$ cat config.mk
export PLATFORM = asap7
export DESIGN_NAME = mul_iter
export DESIGN_NICKNAME = d
export VERILOG_FILES = /design/src/rtl/mul_iter.sv
export SDC_FILE = /design/constraint.sdc
export NUM_CORES = 1
export LEC_CHECK = 0
export ABC_AREA = 0
export BUFFER_PORTS_ARGS = -buffer_cell BUFx2_ASAP7_75t_R
export CAP_MARGIN = 20
export CORE_MARGIN = 1
export CORE_UTILIZATION = 58
export CORNER = BC
export CTS_BUF_LIST = BUFx8_ASAP7_75t_R
export DETAILED_ROUTE_END_ITERATION = 7
export GPL_TIMING_DRIVEN = 0
export PLACE_DENSITY = 0.8
export SLEW_MARGIN = 30
export SYNTH_ARGS = -nofsm -noshare
export SYNTH_HDL_FRONTEND = slang
export SYNTH_SLANG_ARGS = --single-unit
$ cat constraint.sdc
# times in ps, capacitances in fF
create_clock -name clk -period 620 [get_ports clk]
set_clock_uncertainty 20 [all_clocks]
set_input_delay 62 -clock clk [delete_from_list [all_inputs] [get_ports clk]]
set_output_delay 62 -clock clk [all_outputs]
set_load 5 [all_outputs]
$ cat src/rtl/mul_iter.sv
// -----------------------------------------------------------------------------
// mul_iter : iterative radix-4 multiplier for the execute stage.
//
// Shares the issue/writeback handshake of the iterative divider. Handles
// mul.w (low 32 bits), mulh.w (signed high) and mulh.wu (unsigned high).
// Operands are converted to magnitudes, multiplied two bits per cycle into a
// 64-bit accumulator, and the sign is re-applied in the DONE cycle.
//
// Ports:
//   clk               clock
//   rstn              asynchronous active-low reset
//   mul_en_in         request valid, sampled only in IDLE
//   mul_op            0 = low product half, 1 = high product half
//   mul_sign          1 = operands are signed two's complement
//   mul_sr0           multiplicand
//   mul_sr1           multiplier
//   mul_addr_in       destination register
//   mul_flush         synchronous abort of the in-flight operation
//   mul_en_out        one-cycle result-valid pulse
//   stall_because_mul high while an accepted operation is unfinished
//   mul_result        selected product half (held until next completion)
//   mul_addr_out      destination of mul_result
//
// Optional feature macro: MUL_EARLY_EXIT_EN
//   When defined, BUSY jumps to DONE as soon as the remaining multiplier
//   bits are all zero. Results are identical; only latency changes.
// -----------------------------------------------------------------------------
module mul_iter #(
    parameter int ADDR_W = 5
) (
    input  logic              clk,
    input  logic              rstn,
    input  logic              mul_en_in,
    input  logic              mul_op,
    input  logic              mul_sign,
    input  logic [31:0]       mul_sr0,
    input  logic [31:0]       mul_sr1,
    input  logic [ADDR_W-1:0] mul_addr_in,
    input  logic              mul_flush,
    output logic              mul_en_out,
    output logic              stall_because_mul,
    output logic [31:0]       mul_result,
    output logic [ADDR_W-1:0] mul_addr_out
);

    localparam logic [1:0] IDLE = 2'd0;
    localparam logic [1:0] BUSY = 2'd1;
    localparam logic [1:0] DONE = 2'd2;

    logic [1:0]        state;
    logic [63:0]       acc;
    logic [63:0]       mcand;
    logic [31:0]       mplier;
    logic [4:0]        cnt;
    logic              neg;
    logic              op_q;
    logic [ADDR_W-1:0] addr_q;

    logic [31:0]       sr0_mag;
    logic [31:0]       sr1_mag;
    logic [63:0]       addend;
    logic [63:0]       product;
    logic              early_exit;

    // Magnitudes: 0x80000000 negates to itself, which read as unsigned is 2^31.
    assign sr0_mag = (mul_sign && mul_sr0[31]) ? (~mul_sr0 + 32'd1) : mul_sr0;
    assign sr1_mag = (mul_sign && mul_sr1[31]) ? (~mul_sr1 + 32'd1) : mul_sr1;

    // Radix-4 partial product for the current two multiplier bits.
    always_comb begin
        addend = 64'd0;
        case (mplier[1:0])
            2'd0:    addend = 64'd0;
            2'd1:    addend = mcand;
            2'd2:    addend = mcand << 1;
            default: addend = mcand + (mcand << 1);
        endcase
    end

    assign product = neg ? (~acc + 64'd1) : acc;

`ifdef MUL_EARLY_EXIT_EN
    assign early_exit = (mplier == 32'd0);
`else
    assign early_exit = 1'b0;
`endif

    // Flush takes priority over every state and drops any same-cycle request.
    always_ff @(posedge clk or negedge rstn) begin
        if (!rstn) begin
            state             <= IDLE;
            acc               <= 64'd0;
            mcand             <= 64'd0;
            mplier            <= 32'd0;
            cnt               <= 5'd0;
            neg               <= 1'b0;
            op_q              <= 1'b0;
            addr_q            <= '0;
            mul_en_out        <= 1'b0;
            stall_because_mul <= 1'b0;
            mul_result        <= 32'd0;
            mul_addr_out      <= '0;
        end else if (mul_flush) begin
            state             <= IDLE;
            mul_en_out        <= 1'b0;
            stall_because_mul <= 1'b0;
        end else begin
            case (state)
                IDLE: begin
                    mul_en_out <= 1'b0;
                    if (mul_en_in) begin
                        acc               <= 64'd0;
                        mcand             <= {32'd0, sr0_mag};
                        mplier            <= sr1_mag;
                        cnt               <= 5'd16;
                        neg               <= mul_sign & (mul_sr0[31] ^ mul_sr1[31]);
                        op_q              <= mul_op;
                        addr_q            <= mul_addr_in;
                        stall_because_mul <= 1'b1;
                        state             <= BUSY;
                    end
                end
                BUSY: begin
                    mul_en_out <= 1'b0;
                    if (early_exit) begin
                        state <= DONE;
                    end else begin
                        acc    <= acc + addend;
                        mcand  <= mcand << 2;
                        mplier <= mplier >> 2;
                        cnt    <= cnt - 5'd1;
                        if (cnt == 5'd1) begin
                            state <= DONE;
                        end
                    end
                end
                DONE: begin
                    mul_result        <= op_q ? product[63:32] : product[31:0];
                    mul_addr_out      <= addr_q;
                    mul_en_out        <= 1'b1;
                    stall_because_mul <= 1'b0;
                    state             <= IDLE;
                end
                default: begin
                    state             <= IDLE;
                    mul_en_out        <= 1'b0;
                    stall_because_mul <= 1'b0;
                end
            endcase
        end
    end

endmodule

$ cat asap7_excerpts/config.mk
# Excerpt of asap7/config.mk
# A value set with ?= is a default, which the design's own settings replace.
export DONT_USE_CELLS          = *x1p*_ASAP7* *xp*_ASAP7*
export DONT_USE_CELLS          += SDF* ICG*
export PLACE_DENSITY ?= 0.60
export MIN_ROUTING_LAYER       ?= M2
export MIN_CLK_ROUTING_LAYER   ?= M4
export MAX_ROUTING_LAYER       ?= M7
$ cat asap7_excerpts/tech.lef
# Excerpt of asap7/lef/asap7_tech_1x_201209.lef
LAYER M1
  TYPE ROUTING ;
  DIRECTION VERTICAL ;
  PITCH 0.036 ;
  WIDTH 0.018 ;
END M1
LAYER M2
  TYPE ROUTING ;
  DIRECTION HORIZONTAL ;
  WIDTH 0.018 ;
  PITCH 0.045 0.036 ;
END M2
LAYER M3
  TYPE ROUTING ;
  DIRECTION VERTICAL ;
  PITCH 0.036 ;
  WIDTH 0.018 ;
END M3
LAYER M4
  TYPE ROUTING ;
  DIRECTION HORIZONTAL ;
  PITCH 0.048 ;
  WIDTH 0.024 ;
END M4
LAYER M5
  TYPE ROUTING ;
  DIRECTION VERTICAL ;
  PITCH 0.048 ;
  WIDTH 0.024 ;
END M5
LAYER M6
  TYPE ROUTING ;
  DIRECTION HORIZONTAL ;
  PITCH 0.064 ;
  WIDTH 0.032 ;
END M6
LAYER M7
  TYPE ROUTING ;
  DIRECTION VERTICAL ;
  PITCH 0.064 ;
  WIDTH 0.032 ;
  TYPE ROUTING ;
  DIRECTION VERTICAL ;
END M7
# Excerpt of asap7/lef/asap7sc7p5t_28_R_1x_220121a.lef
SITE asap7sc7p5t
  CLASS CORE ;
  SIZE 0.054 BY 0.270 ;
END asap7sc7p5t
$ cat asap7_excerpts/setRC.tcl
# Excerpt of asap7/setRC.tcl
# kohm/um and fF/um, for estimates until the routed wires are extracted.
set_layer_rc -layer M2 -resistance 4.62311E-02 -capacitance 1.84542E-01
set_layer_rc -layer M3 -resistance 3.63251E-02 -capacitance 1.53955E-01
set_layer_rc -layer M4 -resistance 2.03083E-02 -capacitance 1.89434E-01
set_layer_rc -layer M5 -resistance 1.93005E-02 -capacitance 1.71593E-01
set_layer_rc -layer M6 -resistance 1.18619E-02 -capacitance 1.76146E-01
set_layer_rc -layer M7 -resistance 1.25311E-02 -capacitance 1.47030E-01
set_wire_rc -signal -resistance 3.23151E-02 -capacitance 1.73323E-01
set_wire_rc -clock -resistance 5.13971E-02 -capacitance 1.44549E-01
$ cat asap7_excerpts/cells.lib
/* Parts of the Liberty data used for synthesis and timing (excerpt, values as in the source). It
   holds, for a selection of cell families, the type with the most instances after synthesis (run
   1). It also covers part of the worst setup path after layout (run 1). Delay tables are given for
   some arcs of that path. Further tables are examples, with their first few index points only.
   Units and nominal conditions, the same in each file, are given once. Other cells, attributes and
   tables are omitted. */
/* asap7/lib/NLDM/asap7sc7p5t_AO_RVT_FF_nldm_211120.lib.gz */
library (asap7sc7p5t_AO_RVT_FF_nldm_211120) {
  delay_model : table_lookup;
  capacitive_load_unit (1,ff);
  leakage_power_unit : "1pW";
  time_unit : "1ps";
  voltage_unit : "1V";
  nom_temperature : 0;
  nom_voltage : 0.77;
  operating_conditions (PVT_0P77V_0C) {
    process : 1;
    temperature : 0;
    voltage : 0.77;
  }
  lu_table_template (delay_template_7x7_x1) {
    variable_1 : input_net_transition;
    variable_2 : total_output_net_capacitance;
  }
  cell (AO21x1_ASAP7_75t_R) {
    area : 0.08748;
    leakage_power () {
      value : 82.0151;
    }
    pin (Y) {
      direction : output;
      function : "(A1 * A2) + (B)";
      max_capacitance : 46.08;
      timing () {
        related_pin : "A1";
        timing_sense : positive_unate;
        timing_type : combinational;
        cell_fall (delay_template_7x7_x1) {
          index_1 ("5, 10, 20, 40, 80, 160, 320");
          index_2 ("0.72, 1.44, 2.88, 5.76, 11.52, 23.04, 46.08");
          values ( \
            "14.2571, 16.4411, 20.2241, 27.1479, 40.5492, 67.1766, 120.356", \
            "15.7496, 17.9323, 21.7202, 28.649, 42.0583, 68.6894, 121.87", \
            "18.6259, 20.8265, 24.6215, 31.5558, 44.9752, 71.6158, 124.8", \
            "22.8343, 25.0844, 28.9883, 36.0342, 49.4996, 76.1285, 129.303", \
            "28.8652, 31.261, 35.103, 42.2648, 55.7363, 82.5066, 135.692", \
            "37.7409, 40.306, 44.4185, 51.5643, 65.0574, 91.8543, 145.171", \
            "51.3679, 54.197, 58.655, 65.942, 79.5256, 106.239, 159.547" \
          );
        }
      }
    }
    pin (A1) {
      direction : input;
      capacitance : 0.620008;
    }
    pin (A2) {
      direction : input;
      capacitance : 0.634173;
    }
    pin (B) {
      direction : input;
      capacitance : 0.634463;
    }
  }
}
/* asap7/lib/NLDM/asap7sc7p5t_INVBUF_RVT_FF_nldm_220122.lib.gz */
library (asap7sc7p5t_INVBUF_RVT_FF_nldm_211120) {
  cell (BUFx2_ASAP7_75t_R) {
    area : 0.0729;
    leakage_power () {
      value : 86.9786;
    }
    pin (Y) {
      direction : output;
      function : "A";
      max_capacitance : 92.16;
    }
    pin (A) {
      direction : input;
      capacitance : 0.577042;
    }
  }
}
/* asap7/lib/NLDM/asap7sc7p5t_OA_RVT_FF_nldm_211120.lib.gz */
library (asap7sc7p5t_OA_RVT_FF_nldm_211120) {
  cell (OA21x2_ASAP7_75t_R) {
    area : 0.10206;
    leakage_power () {
      value : 118.393;
    }
    pin (Y) {
      direction : output;
      function : "(A1 * B) + (A2 * B)";
      max_capacitance : 92.16;
    }
    pin (A1) {
      direction : input;
      capacitance : 0.618357;
    }
    pin (A2) {
      direction : input;
      capacitance : 0.64849;
    }
    pin (B) {
      direction : input;
      capacitance : 0.636321;
    }
  }
}
/* asap7/lib/NLDM/asap7sc7p5t_SIMPLE_RVT_FF_nldm_211120.lib.gz */
library (asap7sc7p5t_SIMPLE_RVT_FF_nldm_250407) {
  lu_table_template (delay_template_7x7) {
    variable_1 : input_net_transition;
    variable_2 : total_output_net_capacitance;
  }
  cell (AND2x2_ASAP7_75t_R) {
    area : 0.08748;
    pin (Y) {
      direction : output;
      function : "(A * B)";
      max_capacitance : 92.16;
      timing () {
        related_pin : "B";
        timing_sense : positive_unate;
        timing_type : combinational;
        cell_fall (delay_template_7x7) {
          index_1 ("5, 10, 20, 40, 80, 160, 320");
          index_2 ("1.44, 2.88, 5.76, 11.52, 23.04, 46.08, 92.16");
          values ( \
            "13.9294, 16.1726, 19.993, 26.9498, 40.448, 67.2566, 120.767", \
            "15.5715, 17.8149, 21.6388, 28.6146, 42.1023, 68.8939, 122.448", \
            "18.7696, 20.9977, 24.8384, 31.8057, 45.2973, 72.1149, 125.675", \
            "23.5796, 25.9486, 29.8863, 36.932, 50.426, 77.243, 130.764", \
            "30.38, 32.9329, 37.0757, 44.2087, 57.7727, 84.57, 138.107", \
            "40.1348, 43.0062, 47.404, 54.7516, 68.3536, 95.1079, 148.678", \
            "54.5025, 57.6843, 62.6229, 70.5026, 84.3015, 110.899, 164.382" \
          );
        }
      }
    }
    pin (A) {
      direction : input;
      capacitance : 0.565527;
    }
    pin (B) {
      direction : input;
      capacitance : 0.577011;
    }
  }
}
/* asap7/lib/NLDM/asap7sc7p5t_SEQ_RVT_FF_nldm_220123.lib */
library (asap7sc7p5t_SEQ_RVT_FF_nldm_220123) {
  lu_table_template (delay_template_7x7) {
    variable_1 : input_net_transition;
    variable_2 : total_output_net_capacitance;
  }
  power_lut_template (passive_power_template_7x1) {
    variable_1 : input_transition_time;
  }
  cell (DFFASRHQNx1_ASAP7_75t_R) {
    area : 0.37908;
    leakage_power () {
      value : 190.671;
    }
    pin (QN) {
      direction : output;
      function : "IQN";
      max_capacitance : 46.08;
      timing () {
        related_pin : "CLK";
        timing_sense : non_unate;
        timing_type : rising_edge;
        cell_fall (delay_template_7x7) {
          index_1 ("5, 10, 20, 40, 80, 160, 320");
          index_2 ("0.72, 1.44, 2.88, 5.76, 11.52, 23.04, 46.08");
          values ( \
            "36.5224, 40.4407, 46.7566, 56.3899, 71.9257, 99.6584, 153.253", \
            "38.0546, 41.9779, 48.2945, 57.9249, 73.4601, 101.169, 154.744", \
            "40.8568, 44.7739, 51.0991, 60.73, 76.2625, 103.966, 157.508", \
            "45.0069, 48.9207, 55.2367, 64.8754, 80.4174, 108.155, 161.747", \
            "50.5199, 54.4289, 60.7485, 70.3828, 85.9414, 113.695, 167.257", \
            "57.7569, 61.6462, 67.9493, 77.5765, 93.1119, 120.851, 174.49", \
            "66.8251, 70.6945, 76.9778, 86.5942, 102.135, 129.85, 183.41" \
          );
        }
      }
    }
    pin (CLK) {
      direction : input;
      capacitance : 0.503152;
      internal_power () {
        when : "(!D * !RESETN * !SETN * !QN)";
        rise_power (passive_power_template_7x1) {
          index_1 ("5, 10");
          values ( \
            "0.3345, 0.32966" \
          );
        }
      }
    }
    pin (D) {
      direction : input;
      capacitance : 0.623429;
    }
    pin (RESETN) {
      direction : input;
      capacitance : 0.802909;
    }
    pin (SETN) {
      direction : input;
      capacitance : 1.16446;
    }
    ff (IQN,IQNN) {
      clear : "!SETN";
      clocked_on : "CLK";
      next_state : "!D";
      preset : "!RESETN";
    }
  }
}
Cells and area after synthesis (run 1), for the excerpt's cell types
instances and area
  cell              count  area (um^2)
  AO21x1            377    32.980
  BUFx2             303    22.089
  OA21x2            215    21.943
  DFFASRHQNx1       213    80.744
  AND2x2            207    18.108
  other types (46)  2312   261.521
  all cells         3627   437.385

Slew, load and delay along the final worst setup path (run 1)
Loads are pin plus wire capacitance. Wire resistance can move a delay away from a plain table lookup.

launch
  path kind = reg2reg
  clock arrival at the launching flip-flop = 71.0 ps

arc by arc
  cell         pins       edge in and out  wire delay to the input (ps)  input transition (ps)  fanout  load (fF)  arc delay (ps)  output arrival (ps)
  DFFASRHQNx1  CLK -> QN  rise -> fall     0.0                           13.2                   6       5.54       57.8            128.8
  BUFx2        A -> Y     fall -> fall     0.3                           41.0                   10      8.06       31.9            161.0
  BUFx2        A -> Y     fall -> fall     0.3                           24.6                   10      10.04      29.4            190.7
  OR5x1        C -> Y     fall -> fall     1.1                           30.7                   2       1.38       37.1            228.9
  AO22x1       B2 -> Y    fall -> fall     0.1                           15.2                   3       3.81       28.2            257.2
  AO21x1       B -> Y     fall -> fall     1.0                           24.4                   4       4.78       29.2            287.4
  AO21x1       A1 -> Y    fall -> fall     0.9                           28.8                   6       6.79       35.6            324.0
  AO21x1       A1 -> Y    fall -> fall     0.4                           38.2                   4       5.70       34.6            359.0
  NAND3x1      C -> Y     fall -> rise     1.5                           33.7                   4       3.09       27.1            387.6
  AO22x1       B2 -> Y    rise -> rise     0.2                           32.0                   3       2.85       28.1            415.9
  AOI211x1     B -> Y     rise -> fall     0.2                           21.8                   5       3.69       18.7            434.8
  AND2x2       A -> Y     fall -> fall     0.4                           45.0                   1       0.55       24.5            459.8
  AO221x1      A2 -> Y    fall -> fall     0.0                           6.5                    2       2.32       26.4            486.3
  AO221x1      B2 -> Y    fall -> fall     0.3                           17.1                   3       3.67       31.3            517.9
  AND2x2       B -> Y     fall -> fall     0.9                           24.3                   2       1.75       20.2            539.0
  OR4x1        C -> Y     fall -> fall     0.2                           8.4                    1       0.63       25.3            564.5
  OA211x2      C -> Y     fall -> fall     0.1                           9.9                    1       1.51       28.7            593.3
  AOI22x1      A2 -> Y    fall -> rise     0.1                           11.3                   1       0.70       10.1            603.5

end of the path
  data arrival time = 603.6 ps
  required time = 651.9 ps
  slack = 48.4 ps

==> flow_summary.ini, run 1 <==
[run_status]
status = finished, final reports clean

[floorplan]
start_util = 0.585
io_pins = 114
die_w_um = 29.5
num_rows = 101
fp.dieH_um = 29.5
coreArea_sq_um = 748
die-area_sq_um = 868

[yosys]
synthCells = 3627
ys_top_cells_by_area = DFFASRHQNx1 (18%), AO21x1 (7.5%), XNOR2x2 (6.7%), BUFx2 (5.1%), OA21x2 (5.0%)
synth_comb_area_leader = compound AO/OA/AOI/OAI gates
ys_warn_count = 1
synth-simple-area-share = 0.263
synth_area_per_cell_sq_um = 0.121
synth_top_area_frac = 0.185
synthAdderAreaFrac = 0.0105
synth_seq_cells = 213
synthXorXnorAreaFrac = 0.0913
synthFlopType = DFFASRHQNx1
yosysSeqAreaShare = 0.185
yosysTopAreaCell = DFFASRHQNx1
ys_types = 51
synth_compound_area_frac = 0.376
synth_area_sq_um = 437
synthArstFlopShare = 1.00

[pwr]
ir_drop_uv = 6600
p_int_mw = 3.16
pwr-share-comb = 0.796
p_per_area_nw_per_um2 = 13400
switching_power_mw = 3.16
p_seq_frac = 0.131
p_sw_frac = 0.500
power_leakage_nw = 301
clockPowerShare = 0.073

[finish]
filler_cell_count = 4340
final_layout_size_suffix_gt1_frac = 0.390
synthToLayoutAreaGrowth_pct = 7.86
finish.utilization = 0.631
final_nets = 4082
num_antenna_cells = 0
fin_area_sq_um = 472

[clocking]
cts.sinks = 213
cts_root_buf = BUFx8
insertion_delay_ps = 72
cts-htree-levels = 1
clk_pin_slew_ps = 13
clk_path_buf_depth = 3
cts_tree = built
numCtsBuffers = 27

[route]
vias_per_cell = 9.31
routedWlPerCell_um = 3.04
postRouteAntennaNets = 0
via_count = 39800
drcViolationCount = 0
dr.first_iter.drc_count = 1146
drt-pass1-iter-count = 5
wl_um = 13000

[global_routing]
grt_pass1_vias = 32700
grt_max_degree = 62
grt_use_total = 0.173
globalRoutem3Util = 0.343
grtUsagem4 = 0.0643
grtUsagem2 = 0.406
busiest_layer = M2
grt_pass1_wl_um = 18900
gr-total-overflow = 0

[hold_path]
holdPathStages = 4
hold_class = input pin to register

[sta]
rsz0062_at_grt = false
tightestPinTransition_ps = 176
final_hold_viol_count = 0
drv_slew = 0
setup_viol = 0
min_period_ps = 572
fmax_mhz = 1750
slew_headroom = 0.449
fin_crit_sh = 0.922
setup_slack_ps = 48.4

[worst_setup_path]
critical_path_required_ps = 652
r2r_slack_ps = 48
crit_path_end_kind = register
startpoint_type = register
reg2regPathDepth = 17
crit_arrival_ps = 604
crit_type = register to register
cp_max_fo = 10

[place]
dpl.hpwl_um = 10600
io_buffers = 112
pre_cts_slack_ps = -88.2
placed_area_sq_um = 463
gp_congestion = 0.687

[flow_run]
max_cap_violations = 0
## cell families after synthesis
kind of cell    count (synthesis)
buf+inv                       529
xor+xnor                      249
other cells                     1
compound gates               1381
fa+ha+maj                      34
simple gates                 1220
flops                         213
## registers in the layout, indices dropped and copies added (netlist names)
signal	cells
acc	64
op_q	1
mul_addr_out	5
mul_en_out	1
mcand	64
stall_because_mul	1
cnt	5
addr_q	5
neg	1
state	2
mplier	32
mul_result	32
## routing by layer
metal	vias up	wire length (um)
M2	21400	4200
M5	16	427
M6	0	10
M3	3975	6110
M4	347	2260
M1	14100	-
M7	-	0
## per-stage QoR
step	hold WS [ps]	instances	TNS [ps]	total power, mW
floorplan	16.5	3839	0	5.10
global placement	17.6	4204	-1234	5.73
detailed placement	17.9	4207	-1336	5.77
CTS	0.0224	4276	0	6.22
global route	3.43	4276	0	6.47
finish	6.39	4276	0	6.32
## layout by cell type (no fill, tap or decap), types with 107 or more instances in the layout
cell	count
OAI21x1	107
BUFx2	434
AND3x1	176
AND2x2	207
XNOR2x2	182
TIEHIx1	213
DFFASRHQNx1	213
NAND2x1	177
AO21x1	376
OA211x2	137
INVx1	215
AOI21x1	115
OA21x2	215
OR3x1	199
## layout make-up
cell class                      instances  area, sq um  share of cell area
Inverter                              213         9.36              0.0198
Clock buffer                           33         5.77              0.0122
Multi-Input combinational cell       2884          324               0.686
Tie cell                              213         9.32              0.0197
Tap cell                              253         7.38              0.0156
Clock inverter                         14        0.948             0.00201
Timing Repair Buffer                  141         11.1              0.0235
Sequential cell                       213         80.7               0.171
Buffer                                312         23.4              0.0496
## timing repair
item,CTS,global route
gates resized for setup,5,4
setup buffers,0,1
pin swaps,0,3
endpoints found under the setup margin,36,8
hold endpoints to repair,54,0
hold buffers,25,0
## final timing paths
kind | startpoint | to
max in group asynchronous | rstn | acc[63]
worst min-delay path | mul_sr1[25] | mplier[25]
worst max register to register | mcand[10] | acc[59]
worst min register to register | mplier[30] | mplier[30]
min in group asynchronous | rstn | mcand[0]
worst max-delay path | mcand[10] | acc[59]
## Yosys cell counts, drive strengths merged, types with 29 or more instances
cell type and count:
OA21 215, OA211 137, OR2 75, AND2 207, NAND2 177, XNOR2 182
AOI21 115, INV 213, AO31 30, BUF 316, AO32 79, AND4 72
MAJ 32, XOR2 67, AND3 176, OR3 207, AO22 53, AOI22 54
AO221 36, OR5 67, OAI22 32, AO21 378, OA22 49, DFFASRHQN 213
OAI21 107, AO211 29, OR4 88, NOR2 89
## power groups by stage
stage          logic, mW  registers [mW]  clock network [mW]
3_3_place_gp        4.89           0.838                   0
3_5_place_dp        4.93           0.836                   0
4_1_cts             4.94           0.826               0.460
6_report            5.03           0.829               0.460
5_1_grt             5.15           0.837               0.478
2_1_floorplan       4.29           0.810                   0
## worst max-delay path, cell delays in order, from the launching register on
cell         delay [ps]
DFFASRHQNx1          58
BUFx2                32
BUFx2                29
OR5x1                37
AO22x1               28
AO21x1               29
AO21x1               36
AO21x1               35
NAND3x1              27
AO22x1               28
AOI211x1             19
AND2x2               25
AO221x1              26
AO221x1              31
AND2x2               20
OR4x1                25
OA211x2              29
AOI22x1              10
Note: power is estimated with default switching activity, not from simulation.
==> run 2, diff against run 1 <==
--- a/config.mk
+++ b/config.mk
@@ -13,7 +13,7 @@
 export CORNER = BC
 export CTS_BUF_LIST = BUFx8_ASAP7_75t_R
 export DETAILED_ROUTE_END_ITERATION = 7
-export GPL_TIMING_DRIVEN = 0
+export GPL_TIMING_DRIVEN = 1
 export PLACE_DENSITY = 0.8
 export SLEW_MARGIN = 30
 export SYNTH_ARGS = -nofsm -noshare
==> run 2 against run 1 <==
Clock-buffer cell count rose by 1. Setup slack got worse by 6.1 ps. Non-clock buffer count fell by 221. Final area fell by 3.2%. Combinational power fell by 5.4%. Sequential power rose by 15%. Sequential share of layout area rose by 0.57 points. Die area did not move. Via count fell by 3.4%. Cell count fell by 5.2%. Fmax fell by 1.1%. Critical path type unchanged. Largest power group unchanged.
==> flow_summary.ini, run 2 (synthesis results as in run 1) <==
[sta]
slew_headroom = 0.286
setup_viol = 0
tightestPinTransition_ps = 228
drv_slew = 0
setup_slack_ps = 42.3
whs_ps = 5.16
rsz0062_at_grt = false
final_hold_viol_count = 0
fmax_mhz = 1730
min_period_ps = 578
fin_crit_sh = 0.932
tns_ps = 0

[worst_setup_path]
crit_type = register to register
critical_path_required_ps = 653
crit_arrival_ps = 610
crit_path_end_kind = register
startpoint_type = register
cp_max_fo = 12

[place]
io_buffers = 113
place_inst = 3976
dpl.hpwl_um = 9500
placed_area_sq_um = 447
pre_cts_slack_ps = 59.4
gp_congestion = 0.694

[pwr]
power_leakage_nw = 288
p_total_mw = 6.18
p_per_area_nw_per_um2 = 13500
ir_drop_uv = 4630

[global_routing]
gr-total-overflow = 0
grt_pass1_wl_um = 18200
grt_use_total = 0.164
grt_pass1_vias = 31900
grt_max_degree = 90

[clocking]
clk_path_buf_depth = 3
insertion_delay_ps = 72
cts-htree-levels = 1
cts.sinks = 213
cts_resized = 0
clk_pin_slew_ps = 12
cts_tree = built
numCtsBuffers = 28
cts_root_buf = BUFx8

[finish]
seq_area_sq_um = 80.7
synthToLayoutAreaGrowth_pct = 4.40
final_cells = 4054
multiInputGateArea_sq_um = 324
final_layout_size_suffix_gt1_frac = 0.354
filler_cell_count = 4048
reg_top3 = acc (64), mcand (64)
most-common-layout-cells = AO21x1 (377), INVx1 (215), OA21x2 (215)
fin_area_sq_um = 457
finish.utilization = 0.610
num_antenna_cells = 0
final_nets = 3862
final_common_cell = AO21x1

[route]
postRouteAntennaNets = 0
wl_m2_um = 3830
routedWlPerCell_um = 3.04
drt-pass1-iter-count = 4
drcViolationCount = 0
vias_per_cell = 9.48
dr.first_iter.drc_count = 1170
m3_wirelength_um = 6060
wl_m4_um = 1970
wl_um = 12300
via_count = 38500

[floorplan]
coreArea_sq_um = 748
start_util = 0.585
num_rows = 101
io_pins = 114
die_w_um = 29.5
fp.dieH_um = 29.5
die-area_sq_um = 868

[hold_path]
hold_class = input pin to async pin

[flow_run]
max_cap_violations = 0

[run_status]
status = finished, final reports clean
run 2: final timing paths:
path	cells past startpoint	slack, ps	to	start
hold reg to reg	1	19	mplier[2]	mplier[2]
max in group asynchronous	5	404	acc[45]	rstn
hold / removal	3	5	mplier[24]	rstn
setup reg to reg	16	42	acc[59]	mcand[9]
setup / recovery	16	42	acc[59]	mcand[9]
min in group clk	4	7	mplier[30]	mul_sr1[30]
run 2: worst max-delay path, stage by stage, from the launching register on:
cell and delay (ps):
DFFASRHQNx1 72, INVx1 31, OR5x1 42, AO22x1 32, AO21x1 34, AO21x1 41
AO32x1 36, AOI221x1 23, AO22x1 29, AOI211x1 19, AND2x2 24, AO221x1 27
AO221x1 33, AND2x2 20, OR4x1 25, OA211x2 29, AOI22x1 11
run 2: area by class of cell:
type	instances	area share
multi-input cells	2884	0.709
flip-flops and latches	213	0.177
repair buffers	232	0.0419
inverters	213	0.0205
tie cells	213	0.0204
well taps	253	0.0162
clock buffers	34	0.0130
clock inverters	12	0.00208
run 2: layer usage:
metal,up-vias,part of all wire,global-route usage
M5,14,0.038,0.0385
M1,13600,-,-
M2,20700,0.31,0.376
M6,0,0.00065,0
M7,-,0,0
M4,321,0.16,0.0441
M3,3742,0.49,0.340
run 2: timing repair:
item | in CTS | in global routing
hold buffers | 28 | 0
endpoints found under the hold margin | 40 | 0
setup buffers | 0 | 0
run 2: report_power, final:
group	switching (mW)	internal (mW)
logic	2.62	2.13
registers	0.264	0.690
clock network	0.210	0.254
==> run 3, diff against run 2 <==
==> config.mk (replaced) <==
export PLATFORM = asap7
export DESIGN_NAME = mul_iter
export DESIGN_NICKNAME = d
export VERILOG_FILES = /design/src/rtl/mul_iter.sv
export SDC_FILE = /design/constraint.sdc
export NUM_CORES = 1
export LEC_CHECK = 0
export ABC_AREA = 0
export CAP_MARGIN = 10
export CORE_UTILIZATION = 60
export CORNER = BC
export CTS_BUF_LIST = BUFx8_ASAP7_75t_R
export DETAILED_ROUTE_END_ITERATION = 7
export DONT_BUFFER_PORTS = 1
export GPL_TIMING_DRIVEN = 1
export PLACE_DENSITY = 0.81
export SLEW_MARGIN = 30
export SYNTH_ARGS = -nofsm -noshare
export SYNTH_HDL_FRONTEND = slang
export SYNTH_SLANG_ARGS = --single-unit
==> run 3 against run 2 <==
Clock-buffer cell count up 4. Setup slack worse by 9.0 ps. Highest routed layer unchanged. Sequential share of layout area up 0.14 points. Final area down 0.76%. Utilization up 1.9 points. Sequential power up 1%. First-iteration DRC count down 4.7%. Cell count down 1.7%. Critical path type unchanged. Global-route usage up 0.52 points.
==> flow_summary.ini, run 3 (synthesis results as in run 1) <==
[run_status]
status = finished, final reports clean

[place]
dpl.hpwl_um = 9290
gp_congestion = 0.676
io_buffers = 0
place_inst = 3849
pre_cts_slack_ps = 48.7

[sta]
whs_ps = 5.50
fin_crit_sh = 0.946
rsz0062_at_grt = false
final_hold_viol_count = 0
tns_ps = 0
fmax_mhz = 1700
min_period_ps = 587
slew_headroom = 0.205
drv_slew = 0
setup_viol = 0
setup_slack_ps = 33.2
tightestPinTransition_ps = 254

[worst_setup_path]
critical_path_required_ps = 653
cp_slowest_stage_delay_ps = 78
crit_arrival_ps = 620
critical_path.top_delay_family = compound AO/OA/AOI/OAI gates
cp_max_fo = 15
startpoint_type = register
cp_cell_sequence = BUFx3 -> OR5x1 -> AO21x1 -> AO21x1 -> AO21x1 -> AO21x1 -> NAND3x1 -> AO22x1 -> AOI211x1 -> AND2x2 -> AO221x1 -> AO221x1 -> AND2x2 -> OR4x1 -> OA211x2 -> AOI22x1
crit_top_cell = AO21x1
crit_buf_inv = 1
cpMaxStageDelayCell = DFFASRHQNx1
crit_path_end_kind = register
crit_type = register to register

[global_routing]
grt_pass1_wl_um = 18100
grt_max_degree = 110
grt_pass1_vias = 32300
grt_use_total = 0.169
gr-total-overflow = 0

[clocking]
cts_tree = built
cts-htree-levels = 1
clk_path_buf_depth = 3
hold_buffers = 79
postCtsSetupBuffers = 0
numCtsBuffers = 28
cts_resized = 0
cts.sinks = 213
cts_root_buf = BUFx8
insertion_delay_ps = 72
clk_pin_slew_ps = 12

[floorplan]
fp.dieH_um = 29.0
num_rows = 99
start_util = 0.607
coreArea_sq_um = 720
die_w_um = 29.0
io_pins = 114
die-area_sq_um = 841

[route]
wl_um = 12300
vias_per_cell = 9.61
routedWlPerCell_um = 3.10
drt-pass1-iter-count = 4
postRouteAntennaNets = 0
dr.first_iter.drc_count = 1115
via_count = 38300
drcViolationCount = 0

[finish]
num_antenna_cells = 0
final_nets = 3793
final_layout_size_suffix_gt1_frac = 0.343
reg_top3 = acc (64), mcand (64)
final_cells = 3985
filler_cell_count = 3839
final_common_cell = AO21x1
most-common-layout-cells = AO21x1 (377), INVx1 (217), OA21x2 (215)
synthToLayoutAreaGrowth_pct = 3.61

[flow_run]
max_cap_violations = 0

[pwr]
ir_drop_uv = 5610
p_per_area_nw_per_um2 = 13600
power_leakage_nw = 286

[hold_path]
hold_class = input pin to register
## run 3: cell types whose count changed in the layout (fill, tap and decap cells not counted), moves of 2 or more
cell / before / now
BUFx2: 140 / 79
BUFx3: 83 / 67
BUFx6f: 5 / 10
BUFx8: 34 / 38
BUFx10: 1 / 3
INVx1: 215 / 217
## run 3: cell type report
type	instances	area [sq um]	share of cell area
clock buffers	38	6.65	0.0147
multi-input cells	2884	324	0.715
tie cells	213	9.32	0.0206
flip-flops and latches	213	80.7	0.178
inverters	213	9.36	0.0207
repair buffers	163	15.1	0.0333
well taps	248	7.23	0.0160
clock inverters	13	0.977	0.00216
## run 3: metal layers
metal | wire [um] | track usage | part of all wire
M3 | 5900 | 0.341 | 0.48
M5 | 477 | 0.0426 | 0.039
M4 | 2140 | 0.0605 | 0.17
M2 | 3820 | 0.384 | 0.31
M6 | 9 | 0 | 0.00073
M7 | 0 | 0 | 0
## run 3: tightest hold or removal path: cells and delay by family
kind	cells	cell delay, ps
compound gates	1	15
buf+inv	1	13
simple gates	1	16
## run 3: worst paths after layout
check,cells after the start,startpoint,slack (ps),end
setup reg to reg,16,mcand[8],33,acc[59]
setup / recovery,16,mcand[8],33,acc[59]
hold / removal,3,mul_sign,6,neg
hold reg to reg,1,mplier[24],19,mplier[24]
min in group asynchronous,5,rstn,9,mplier[23]
max in group asynchronous,8,rstn,417,acc[52]
## run 3: power breakdown
part / internal [mW] / switching [mW]
Clock: 0.284 / 0.214
Combinational: 2.11 / 2.59
Sequential: 0.690 / 0.276
Total: 3.09 / 3.08
## run 3: metrics by stage
step	area (sq um)	util	total power, mW
detailed placement	438	0.609	5.56
CTS	452	0.627	6.08
finish	453	0.629	6.17
floorplan	447	-	5.10
global route	453	0.629	6.32
global placement	438	0.608	5.51
